## config.mk

```make
export PLATFORM = ihp-sg13g2
export DESIGN_NAME = second_int_flat
export DESIGN_NICKNAME = d
export VERILOG_FILES = /design/src/rtl/second_int_if.sv /design/src/rtl/second_int.sv /design/src/flat_wrapper.sv
export SDC_FILE = /design/constraint.sdc
export NUM_CORES = 1
export LEC_CHECK = 0
export ABC_AREA = 1
export BUFFER_PORTS_ARGS = -buffer_cell sg13g2_buf_2
export CELL_PAD_IN_SITES_DETAIL_PLACEMENT = 0
export CELL_PAD_IN_SITES_GLOBAL_PLACEMENT = 1
export CORE_MARGIN = 20
export CORE_UTILIZATION = 45
export CTS_CLUSTER_SIZE = 8
export DETAILED_ROUTE_END_ITERATION = 12
export GPL_ROUTABILITY_DRIVEN = 0
export PLACE_DENSITY_LB_ADDON = 0.1
export RECOVER_POWER = 25
export SETUP_SLACK_MARGIN = 0.1
export SLEW_MARGIN = 10
export SYNTH_ARGS = -nofsm -noshare
export SYNTH_HDL_FRONTEND = slang
export SYNTH_SLANG_ARGS = --single-unit
```

## constraint.sdc

```tcl
create_clock -name clk -period 2.3 [get_ports clk]
set_input_delay 0.345 -clock clk [delete_from_list [all_inputs] [get_ports clk]]
set_output_delay 0.345 -clock clk [all_outputs]
set_load 0.1 [all_outputs]
```

## src/rtl/second_int_if.sv

```systemverilog
// Handshake and data bundle for the second_int double integrator.
interface second_int_if #(
  parameter int DATA_W = 12
);
  logic                     clr;
  logic                     en_second_int;
  logic signed [DATA_W:0]   second_dif_data;
  logic        [DATA_W-1:0] int_data;
  logic                     second_int_finish;
  logic                     busy;
  logic                     ovf;

  modport master (
    output clr, en_second_int, second_dif_data,
    input  int_data, second_int_finish, busy, ovf
  );

  modport slave (
    input  clr, en_second_int, second_dif_data,
    output int_data, second_int_finish, busy, ovf
  );
endinterface

```

## src/rtl/second_int.sv

```systemverilog
// Double integrator rebuilding 12-bit samples from signed second differences.
// Optional build macro SECOND_INT_SAT_EN clamps the output instead of wrapping it.
module second_int #(
  parameter int DATA_W = 12,
  parameter int ACC_W  = DATA_W + 4   // must be at least DATA_W + 2
) (
  input  logic        clk,
  input  logic        rst_n,
  second_int_if.slave bus
);

  typedef enum logic [3:0] {
    WAIT   = 4'b0001,
    VEL    = 4'b0010,
    POS    = 4'b0100,
    FINISH = 4'b1000
  } state_t;

  localparam logic signed [ACC_W-1:0] POS_MAX = {{(ACC_W-DATA_W){1'b0}}, {DATA_W{1'b1}}};
  localparam logic signed [ACC_W-1:0] VEL_MIN = {{(ACC_W-DATA_W){1'b1}}, {DATA_W{1'b0}}};

  function automatic logic pos_out_of_range(input logic signed [ACC_W-1:0] v);
    return v[ACC_W-1] || (v > POS_MAX);
  endfunction

  function automatic logic vel_out_of_range(input logic signed [ACC_W-1:0] v);
    return (v < VEL_MIN) || (v > POS_MAX);
  endfunction

  function automatic logic [DATA_W-1:0] out_map(input logic signed [ACC_W-1:0] v);
`ifdef SECOND_INT_SAT_EN
    if (v[ACC_W-1])
      return '0;
    else if (v > POS_MAX)
      return '1;
    else
      return v[DATA_W-1:0];
`else
    return v[DATA_W-1:0];
`endif
  endfunction

  state_t                   state;
  logic signed [DATA_W:0]   din_p0;
  logic signed [ACC_W-1:0]  vel_acc;
  logic signed [ACC_W-1:0]  pos_acc;
  logic signed [ACC_W-1:0]  vel_nxt;
  logic signed [ACC_W-1:0]  pos_nxt;

  assign vel_nxt = vel_acc + {{(ACC_W-DATA_W-1){din_p0[DATA_W]}}, din_p0};
  // POS runs after VEL, so vel_acc already holds the freshly updated velocity here
  assign pos_nxt = pos_acc + vel_acc;

  always_ff @(posedge clk or negedge rst_n) begin
    if (!rst_n) begin
      state                 <= WAIT;
      din_p0                <= '0;
      vel_acc               <= '0;
      pos_acc               <= '0;
      bus.int_data          <= '0;
      bus.second_int_finish <= 1'b0;
      bus.busy              <= 1'b0;
      bus.ovf               <= 1'b0;
    end else if (bus.clr) begin
      state                 <= WAIT;
      din_p0                <= '0;
      vel_acc               <= '0;
      pos_acc               <= '0;
      bus.int_data          <= '0;
      bus.second_int_finish <= 1'b0;
      bus.busy              <= 1'b0;
      bus.ovf               <= 1'b0;
    end else begin
      case (state)
        WAIT: begin
          bus.second_int_finish <= 1'b0;
          if (bus.en_second_int) begin
            din_p0   <= bus.second_dif_data;
            state    <= VEL;
            bus.busy <= 1'b1;
          end
        end
        // stage 1: velocity accumulator
        VEL: begin
          vel_acc <= vel_nxt;
          if (vel_out_of_range(vel_nxt))
            bus.ovf <= 1'b1;
          state <= POS;
        end
        // stage 2: position accumulator and output register
        POS: begin
          pos_acc               <= pos_nxt;
          bus.int_data          <= out_map(pos_nxt);
          bus.second_int_finish <= 1'b1;
          if (pos_out_of_range(pos_nxt))
            bus.ovf <= 1'b1;
          state <= FINISH;
        end
        FINISH: begin
          bus.second_int_finish <= 1'b0;
          bus.busy              <= 1'b0;
          state                 <= WAIT;
        end
        default: begin
          bus.second_int_finish <= 1'b0;
          bus.busy              <= 1'b0;
          state                 <= WAIT;
        end
      endcase
    end
  end

endmodule

```

## src/flat_wrapper.sv

```systemverilog
// flat-port wrapper written by rule: the top's interface ports become plain ports
module second_int_flat 
#(
  parameter int DATA_W = 12,
  parameter int ACC_W  = DATA_W + 4                                 
)
  (clk, rst_n, bus_clr, bus_en_second_int, bus_second_dif_data, bus_int_data, bus_second_int_finish, bus_busy, bus_ovf);
  second_int_if #(.DATA_W(DATA_W)) bus_i ();
  input  logic clk;
  input  logic rst_n;
  input wire logic [$bits(bus_i.clr)-1:0] bus_clr;
  input wire logic [$bits(bus_i.en_second_int)-1:0] bus_en_second_int;
  input wire logic [$bits(bus_i.second_dif_data)-1:0] bus_second_dif_data;
  output wire logic [$bits(bus_i.int_data)-1:0] bus_int_data;
  output wire logic [$bits(bus_i.second_int_finish)-1:0] bus_second_int_finish;
  output wire logic [$bits(bus_i.busy)-1:0] bus_busy;
  output wire logic [$bits(bus_i.ovf)-1:0] bus_ovf;
  assign bus_i.clr = bus_clr;
  assign bus_i.en_second_int = bus_en_second_int;
  assign bus_i.second_dif_data = bus_second_dif_data;
  assign bus_int_data = bus_i.int_data;
  assign bus_second_int_finish = bus_i.second_int_finish;
  assign bus_busy = bus_i.busy;
  assign bus_ovf = bus_i.ovf;
  second_int #(.DATA_W(DATA_W), .ACC_W(ACC_W)) u_core (.clk(clk), .rst_n(rst_n), .bus(bus_i));
endmodule
```

; Yosys cells after proc, flatten, opt, wreduce, memory -nomap -nowiden
; Index checks and enable logic that the tools add are counted.
[word_totals]
ff_bits = 64
latchBits = 0
mem_bits_rw = 0
romBits = 0
in_bits = 17
out_inout_bits = 15
n_memories = 0
[op_classes]
add_sub_neg = 2
multipliers = 0
div = 0
order_cmp = 3
eq_ne = 8
n_shift = 0
mux = 21
bitwise = 0
n_reduce_logical = 11
[op_table]
columns = cell, n
row1 = 2-to-1 mux 16 bit, 4
row2 = 2-to-1 mux 13 bit, 3
row3 = adder 16 bit, 2
row4 = greater-than comparator 16 x 13 -> 1 bit (second input constant), 2
row5 = 2-to-1 mux 12 bit, 2
row6 = < comparator 16 x 13 -> 1 bit (second input constant), 1
row7 = one-hot mux 4 bit (3 select lines), 1
row8 = 2-to-1 mux 4 bit, 2
row9 = nonzero test 2 bit, 4
row10 = 2-to-1 mux 1 bit, 6
row11 = inequality test 3 x 2 -> 1 bit (second input constant), 2
row12 = one-hot mux 1 bit (2 select lines), 3
row13 = == test 4 x 1 -> 1 bit (second input constant), 1
row14 = == test 4 x 2 -> 1 bit (second input constant), 1
row15 = == test 4 x 3 -> 1 bit (second input constant), 1
row16 = AND reduction 2 bit, 2
row17 = inequality test 3 bit (second input constant), 1
row18 = AND reduction 3 bit, 1
row19 = nonzero test 3 bit, 1
row20 = logical OR 1 bit, 2
row21 = inequality test 2 x 1 -> 1 bit (second input constant), 1
row22 = inequality test 2 bit (second input constant), 1
row23 = OR reduction 2 bit, 1

; Logic depth before layout (Yosys ltp)
; Gate-level depths: netlist (run 1).
[logic_depth]
word_depth = 6
mapped_depth = 25

; Worst setup path after synthesis (run 1)
; OpenSTA, ideal clock, no wires.
[synth_path]
kind = flip-flop to flip-flop
startpoint = register u_core.vel_acc[0]
endpoint = register, netlist name u_core.bus.ovf
setup_time_ns = 0.122
arrival_time_ns = 1.686
slack_ns = 0.492
stages_incl_launch_ff = 22
path_buffers = 0
synth_period_minus_slack_ns = 1.808
cell_sequence = dfrbpq_1 > nand2_2 > o21ai_1 > nand2_2 > nand2_2 > nand2_2 > nand3_1 > nand3_1 > nand2_2 > nand3_1 > nand2_2 > nand3_1 > nand2_2 > nand3_1 > nand2_2 > nand3_1 > nand3_1 > nand2_2 > a21oi_1 > nand3_1 > nand2_1 > nand2_1
[synth_via]
elab_chain_cells = 5
[synth_lines]
columns = item, line
row1 = from (decl), second_int.sv:45  ; logic signed [ACC_W-1:0] vel_acc;
row2 = from (signal assigned), second_int.sv:85  ; vel_acc <= vel_nxt;
row3 = "adder 16 bit, on equally long branches", "second_int.sv:52, second_int.sv:50"
row4 = "greater-than comparator 16 x 13 -> 1 bit, or another cell as far along", second_int.sv:23  ; return v[ACC_W-1] || (v > POS_MAX);
row5 = "logical OR 1 bit, on equally long branches", "second_int.sv:23, second_int.sv:27"
row6 = inequality test 3 x 2 -> 1 bit (no line), -
row7 = AND reduction 3 bit (no line) *, -
; Every way passes the cells marked *; elsewhere a longest branch is shown, timed or not.
; A chain may end at the register's enable or synchronous reset.

; Final worst setup path (run 1)
[layout_path]
startpoint = register u_core.vel_acc[1]
endpoint = register, netlist name u_core.bus.ovf
[layout_via]
elab_chain_cells = 5
[layout_lines]
columns = item, line
row1 = "adder 16 bit, on equally long branches", "second_int.sv:52, second_int.sv:50"
row2 = "greater-than comparator 16 x 13 -> 1 bit, or another cell as far along", second_int.sv:23
row3 = "logical OR 1 bit, on equally long branches", "second_int.sv:23, second_int.sv:27"
row4 = inequality test 3 x 2 -> 1 bit (no line), -
row5 = AND reduction 3 bit (no line) *, -
; Marks and branches as above.

==> metrics.cfg, run 1 <==
[worst_setup_path]
end_kind=flop
critPathMostFrequentCell=nand2_2
startpoint_type=flop
criticalPathCategory=reg -> reg
cp_max_fo=5
critPathTopFamily=simple AND/OR/NAND/NOR gates
arrival_ps=2210
slowest_delay_ps=220
path_buf_inv=0
crit_slowest_cell=dfrbpq_2
cp_cell_sequence=nor2_2, o21ai_1, nand2_2, nand2_2, nand2_2, nand3_1, nand3_1, nand2b_2, nand3_1, nand2_2, nand3_1, nand2_2, nand3_1, nand2_2, nand3_1, nand2b_1, nand2_1, nand2_1, nand2_2, nand2_2, nand3_1, nand2_1, nand2_1
required_ps=2420

[sta]
rsz0062_at_grt=yes
fanout_violations=0
relSlewSlack_pct=87.1
setup_violations=0
fin_crit_ps=2090
fin_crit_sh_pct=90.7
worst_pin_slew_ps=325
finalMaxSlewViolations=0
worst_slack_ps=213
skew_ps=6.91
final-hold-violation-count=0
clock.fmax_ghz=0.479

[status]
outcome=complete, no violations

[synthesis]
synth_area_leaders=dfrbpq_1, nand2_1, o21ai_1
yosysSeqAreaShare_pct=41.7
synth.most_common_cell=nand2_1
synthCells=495
syn_area_um2=6110
yosysWarnings=1
synth_cell_types=19
synthTopCellsByCount=nand2_1, inv_1, dfrbpq_1, o21ai_1, nand3_1
syn_nets=512
ys_ff_latch=52
synthFlopType=dfrbpq_1
yosys.area.top_type=dfrbpq_1
synth.avg_cell_area_um2=12.3
post-synth-top-area-fraction_pct=41.7

[place]
post_dp_cell_area_um2=6370
place_ws_ps=166
port_buffers=31
dp_hpwl_mm=8.97

[run]
maxCapViolCount=0

[hold_path]
hold_path.class=in -> reg

[grt]
grt_max_degree=9
grt_pass1_vias=3130
track_usage_pct=6.63
grt_pass1_wl_mm=18.6
grt_overflow=0
antenna_found_initial=0

[routing]
detail_route.vias_per_cell=5.55
wirelength_mm=11.5
dr.pass1.iters=4
drc=0
vias=3087
drt_iter0_drc=75
wl_per_cell_um=20.7
ant_nets=0

[clock_tree]
tritoncts=built
clockBufferDepth=2
clkLatencyLatePin_ps=240
cts_buffers=9
cts_max_level=3
cts_root_buf=buf_4
cts_num_sinks=52
cts_hold_buf=0
clkTransAtPathRegs_ps=50

[power]
p_switching_mw=0.321
combPwrFrac_pct=8.2
internal_power_mw=1.45
netSwitchingFraction_pct=18.1
seq_power_share_pct=71.6
ir_drop_v=0.00565
powerDensity_nw_per_um2=264
power_leakage_nw=423
power_frac_clock_pct=20.2

[die]
core-area_um2=13200
initial_utilization_pct=46.4
chipHeight_um=157
taps=0
io_pins=32
die_area_um2=24500
rows=30
dieWidth_um=157

[layout]
areaGrowthSynthToFinish_pct=9.62
drive_gt1_share_pct=14.9
nNetsFinal=571
diodes=0
stdcell_area_um2=6700

layout by cell type (no fill, tap or decap):
cell type and count:
a21o_1 4, a21oi_1 16, buf_1 39, buf_2 30
buf_4 9, dfrbpq_1 48, dfrbpq_2 4, inv_1 86
nand2_1 135, nand2_2 34, nand2b_1 3, nand2b_2 1
nand3_1 37, nand3b_1 11, nor2_1 22, nor2_2 4
nor2b_1 9, nor3_1 1, nor3_2 1, o21ai_1 52
xnor2_1 5, xor2_1 5
logic make-up after synthesis:
group	after synthesis	synth area share (%)
DFF	52	41.7
xor gates and xnor gates	10	2.38
and+or+nand+nor	258	35.2
buffers and inverters	103	9.80
AOI/OAI and AO/OA	72	10.9
metrics by stage:
step / util (%) / hold WS (ps) / std cells / setup TNS, ps / total power, mW
final: 50.9 / 264 / 556 / 0 / 1.77
after global routing: 50.9 / 235 / 556 / -32.9 / 1.84
after CTS: 49.5 / 255 / 536 / 0 / 1.78
after detailed placement: 48.4 / 291 / 523 / 0 / 1.43
after global placement: 48.4 / 287 / 523 / 0 / 1.43
after floorplan: - / 276 / 495 / 0 / 1.38
worst register-to-register path, delay by kind of cell, from the launching register on:
kind            cells  stage delay, ps
compound gates      1             150
flops               1             220
simple gates       22            1600
registers in the layout, indices dropped and copies added (netlist names):
name,cells
u_core.vel_acc,16
u_core.bus.second_int_finish,1
u_core.bus.busy,1
u_core.din_p0,13
u_core.bus.ovf,1
u_core.pos_acc,5
u_core.state,4
u_core.bus.int_data,11
final timing paths:
kind                                                    start                       endpoint  slack [ps]  cells past startpoint
max in group asynchronous                               rst_n    u_core.bus.busy$_DFFE_PN0P_        1330                      3
worst min register to register     u_core.bus.ovf$_DFFE_PN0P_     u_core.bus.ovf$_DFFE_PN0P_         300                      2
worst min-delay path                   bus_second_dif_data[9]   u_core.din_p0[9]$_DFFE_PN0P_         260                      3
min in group asynchronous                               rst_n  u_core.vel_acc[0]$_DFFE_PN0P_         390                      1
worst max register to register  u_core.vel_acc[1]$_DFFE_PN0P_     u_core.bus.ovf$_DFFE_PN0P_         210                     23
worst max-delay path            u_core.vel_acc[1]$_DFFE_PN0P_     u_core.bus.ovf$_DFFE_PN0P_         210                     23
layout make-up:
| class | count | area, um2 |
|---|---|---|
| clock buffers | 9 | 131 |
| inverters | 82 | 446 |
| clock inverters | 4 | 21.8 |
| multi-input cells | 340 | 2990 |
| fillers | 822 | 6470 |
| repair buffers | 69 | 555 |
| flip-flops and latches | 52 | 2550 |
what timing repair did:
action                                  in CTS  in global routing
endpoints found under the setup margin       0                  3
setup buffers                                0                 20
gates resized for setup                      0                 11
power groups by stage:
stage          Sequential (mW)  Combinational, mW  Clock (mW)
3_3_place_gp              1.29              0.144           0
3_5_place_dp              1.29              0.146           0
2_1_floorplan             1.30             0.0798           0
6_report                  1.27              0.145       0.357
4_1_cts                   1.27              0.147       0.367
5_1_grt                   1.27              0.163       0.407
per-layer routing:
layer	share of wire [%]	GRT usage [%]	up-vias	wire length, um
Metal1	-	-	1692	-
Metal2	52	15.3	1364	6010
Metal3	47	11.6	31	5360
Metal5	0	0	-	0
Metal4	1.1	0	0	124
No activity file was read; power rests on OpenSTA's default activity.
==> run 2, diff against run 1 <==
--- a/config.mk
+++ b/config.mk
@@ -16,6 +16,7 @@
 export GPL_ROUTABILITY_DRIVEN = 0
 export PLACE_DENSITY_LB_ADDON = 0.1
 export RECOVER_POWER = 25
+export REMOVE_ABC_BUFFERS = 1
 export SETUP_SLACK_MARGIN = 0.1
 export SLEW_MARGIN = 10
 export SYNTH_ARGS = -nofsm -noshare
==> run 2 against run 1 <==
Effect of this change: global-route usage down 0.20 points; routed wire length down 4.5%; clock-buffer cell count unchanged; clock skew down 0.58 ps; core utilization down 0.88 points; die area unchanged; first-iteration DRC count down 9.3%; sequential share of layout area up 0.67 points; clock power down 3%; final area down 1.7%; register-to-register slack about the same; largest power group unchanged; highest routed layer unchanged.
==> metrics.cfg, run 2 (synthesized netlist as in run 1, its figures left out) <==
[worst_setup_path]
crit_slowest_cell=dfrbpq_2
criticalPathCategory=reg -> reg
arrival_ps=2220  ; about the same
rrSetupSlack_ps=210  ; about the same
rr_endpoint=u_core.bus.ovf$_DFFE_PN0P_
required_ps=2420  ; about the same
reg2reg_depth=23  ; unchanged
startpoint_type=flop
cp_cell_sequence=nand2_2, o21ai_1, nand2_2, nand2_2, nand2_2, nand3_1, nand3_1, nand2b_2, nand3_1, nand2_2, nand3_1, nand2_2, nand3_1, nand2_2, nand3_1, nand2b_1, nand2_1, nand2_1, nand2_2, nand2_2, nand3_1, nand2_1, nand2_1
critPathMostFrequentCell=nand2_2
end_kind=flop
cp_max_fo=4  ; -1
slowest_delay_ps=210  ; about the same
reg2reg_from=u_core.bus.int_data[0]$_DFFE_PN0P_
critPathCapture=u_core.bus.ovf$_DFFE_PN0P_
cp-startpoint=u_core.bus.int_data[0]$_DFFE_PN0P_

[sta]
setup_tns_ps=0  ; unchanged
rsz0062_at_grt=yes
fin_crit_ps=2090  ; +7.45 ps
fin_crit_sh_pct=91.1  ; +0.32 points
worst_pin_slew_ps=518  ; +193 ps
worst_slack_ps=206  ; -7.45 ps
relSlewSlack_pct=79.4  ; -7.7 points
final-hold-violation-count=0  ; unchanged
finalMaxSlewViolations=0  ; unchanged
skew_ps=6.33  ; -0.579 ps
fanout_violations=0  ; unchanged
setup_violations=0  ; unchanged
clock.fmax_ghz=0.477  ; -0.36%
hold_ws_ps=268  ; +4.21 ps

[grt]
grt_overflow=0  ; unchanged
grt_pass1_vias=2972  ; -5.0%
grt_max_degree=9  ; unchanged
antenna_found_initial=0  ; unchanged
grt_pass1_wl_mm=17.9  ; -3.3%
track_usage_pct=6.43  ; -0.20 points

[power]
powerDensity_nw_per_um2=267  ; +1.1%
power_frac_clock_pct=19.7  ; -0.5 points
report.power.total_mw=1.76  ; -0.67%
combPwrFrac_pct=8.1  ; about the same
internal_power_mw=1.45  ; about the same
seq_power_share_pct=72.1  ; +0.5 points
p_switching_mw=0.309  ; -3.7%
netSwitchingFraction_pct=17.6  ; -0.54 points
power_leakage_nw=429  ; +1.4%
ir_drop_v=0.00599  ; +6.1%

[layout]
regMostFlops=u_core.vel_acc
final_core_util_pct=50.0  ; -0.88 points
drive_gt1_share_pct=14.2  ; -0.75 points
final_cells=543  ; -2.3%
final_cell_mix=nand2_1, inv_1, o21ai_1
areaGrowthSynthToFinish_pct=7.72
largest_reg_flops=16  ; unchanged
num-fill-cells=840  ; +2.2%
diodes=0  ; unchanged
layout_commonest_cell=nand2_1
reg_top3=u_core.vel_acc (16), u_core.din_p0 (13), u_core.bus.int_data (11)
stdcell_area_um2=6580  ; -1.7%
nNetsFinal=558  ; -2.3%

[routing]
ant_nets=0  ; unchanged
dr.pass1.iters=4  ; unchanged
wirelength_mm=11.0  ; -4.5%
drt_iter0_drc=68  ; -9.3%
wl_metal3_mm=4.78  ; -11%
dr_wl_metal4_um=189  ; +52%
vias=2956  ; -4.2%
detail_route.vias_per_cell=5.44  ; -2.0%
drt-metal2-wl_mm=6.00  ; about the same
drc=0  ; unchanged
wl_per_cell_um=20.2  ; -2.2%
highest_layer=Metal4

[place]
port_buffers=31  ; unchanged
place_ws_ps=177  ; +11.2 ps
post_dp_cell_area_um2=6350  ; -0.31%
dp_hpwl_mm=8.74  ; -2.5%
dp.cells=520  ; -0.57%

[clock_tree]
clkTransAtPathRegs_ps=50  ; about the same
cts_hold_buf=0  ; unchanged
cts_buffers=9  ; unchanged
cts_root_buf=buf_4
cts_max_level=3  ; unchanged
cts_num_sinks=52  ; unchanged
clockBufferDepth=2  ; unchanged
tritoncts=built
clkLatencyLatePin_ps=230  ; about the same

[die]
initial_utilization_pct=46.4  ; unchanged
io_pins=32  ; unchanged
rows=30  ; unchanged
taps=0  ; unchanged
dieWidth_um=157  ; unchanged
die_area_um2=24500  ; unchanged
core-area_um2=13200  ; unchanged
chipHeight_um=157  ; unchanged

[run]
maxCapViolCount=0  ; unchanged

[hold_path]
min-delay-start=bus_second_dif_data[9]
hold_path.class=in -> reg

[status]
outcome=complete, no violations

[run 2: cell types whose count changed in the layout (fill, tap and decap cells not counted), sizes merged]
cell,previous run,this run
buf,78,65
[run 2: worst min path at each step]
| stage | endpoint | cells after the start |
|---|---|---|
| 6_report | u_core.din_p0[9]$_DFFE_PN0P_ | 3 |
| 2_1_floorplan | u_core.pos_acc[15]$_DFFE_PN0P_ | 2 |
| 5_1_grt | u_core.din_p0[0]$_DFFE_PN0P_ | 3 |
| 4_1_cts | u_core.din_p0[10]$_DFFE_PN0P_ | 3 |
| 3_5_place_dp | u_core.bus.second_int_finish$_DFFE_PN0P_ | 2 |
| 3_3_place_gp | u_core.bus.second_int_finish$_DFFE_PN0P_ | 2 |
[run 2: what timing repair did]
item	in CTS	in global routing
setup buffers	0	10
hold endpoints to repair	0	0
gates resized for setup	0	5
setup endpoints to repair	0	2
[run 2: cell type report]
| class | count | area [um2] | area share [%] |
|---|---|---|---|
| Multi-Input combinational cell | 340 | 2970 | 45.1 |
| Inverter | 82 | 446 | 6.78 |
| Clock inverter | 4 | 21.8 | 0.331 |
| Sequential cell | 52 | 2550 | 38.8 |
| Clock buffer | 9 | 131 | 1.98 |
| Timing Repair Buffer | 56 | 461 | 7.00 |
[run 2: power groups by stage]
| stage | logic, mW | clock network [mW] | registers (mW) |
|---|---|---|---|
| 2_1_floorplan | 0.0761 | 0 | 1.30 |
| 3_3_place_gp | 0.144 | 0 | 1.29 |
| 3_5_place_dp | 0.145 | 0 | 1.29 |
| 4_1_cts | 0.145 | 0.360 | 1.27 |
| 5_1_grt | 0.161 | 0.391 | 1.27 |
| 6_report | 0.143 | 0.347 | 1.27 |
[run 2: critical path, delay by kind of cell, from the launching register on]
family             cells  cell delay [ps]
AOI/OAI and AO/OA      1              130
and+or+nand+nor       22             1640
DFF                    1              210
[run 2: metal layers]
| layer | vias to the layer above | GRT usage, % |
|---|---|---|
| Metal1 | 1668 | - |
| Metal2 | 1268 | 15.7 |
| Metal3 | 20 | 10.4 |
| Metal4 | 0 | 0.171 |
| Metal5 | - | 0 |
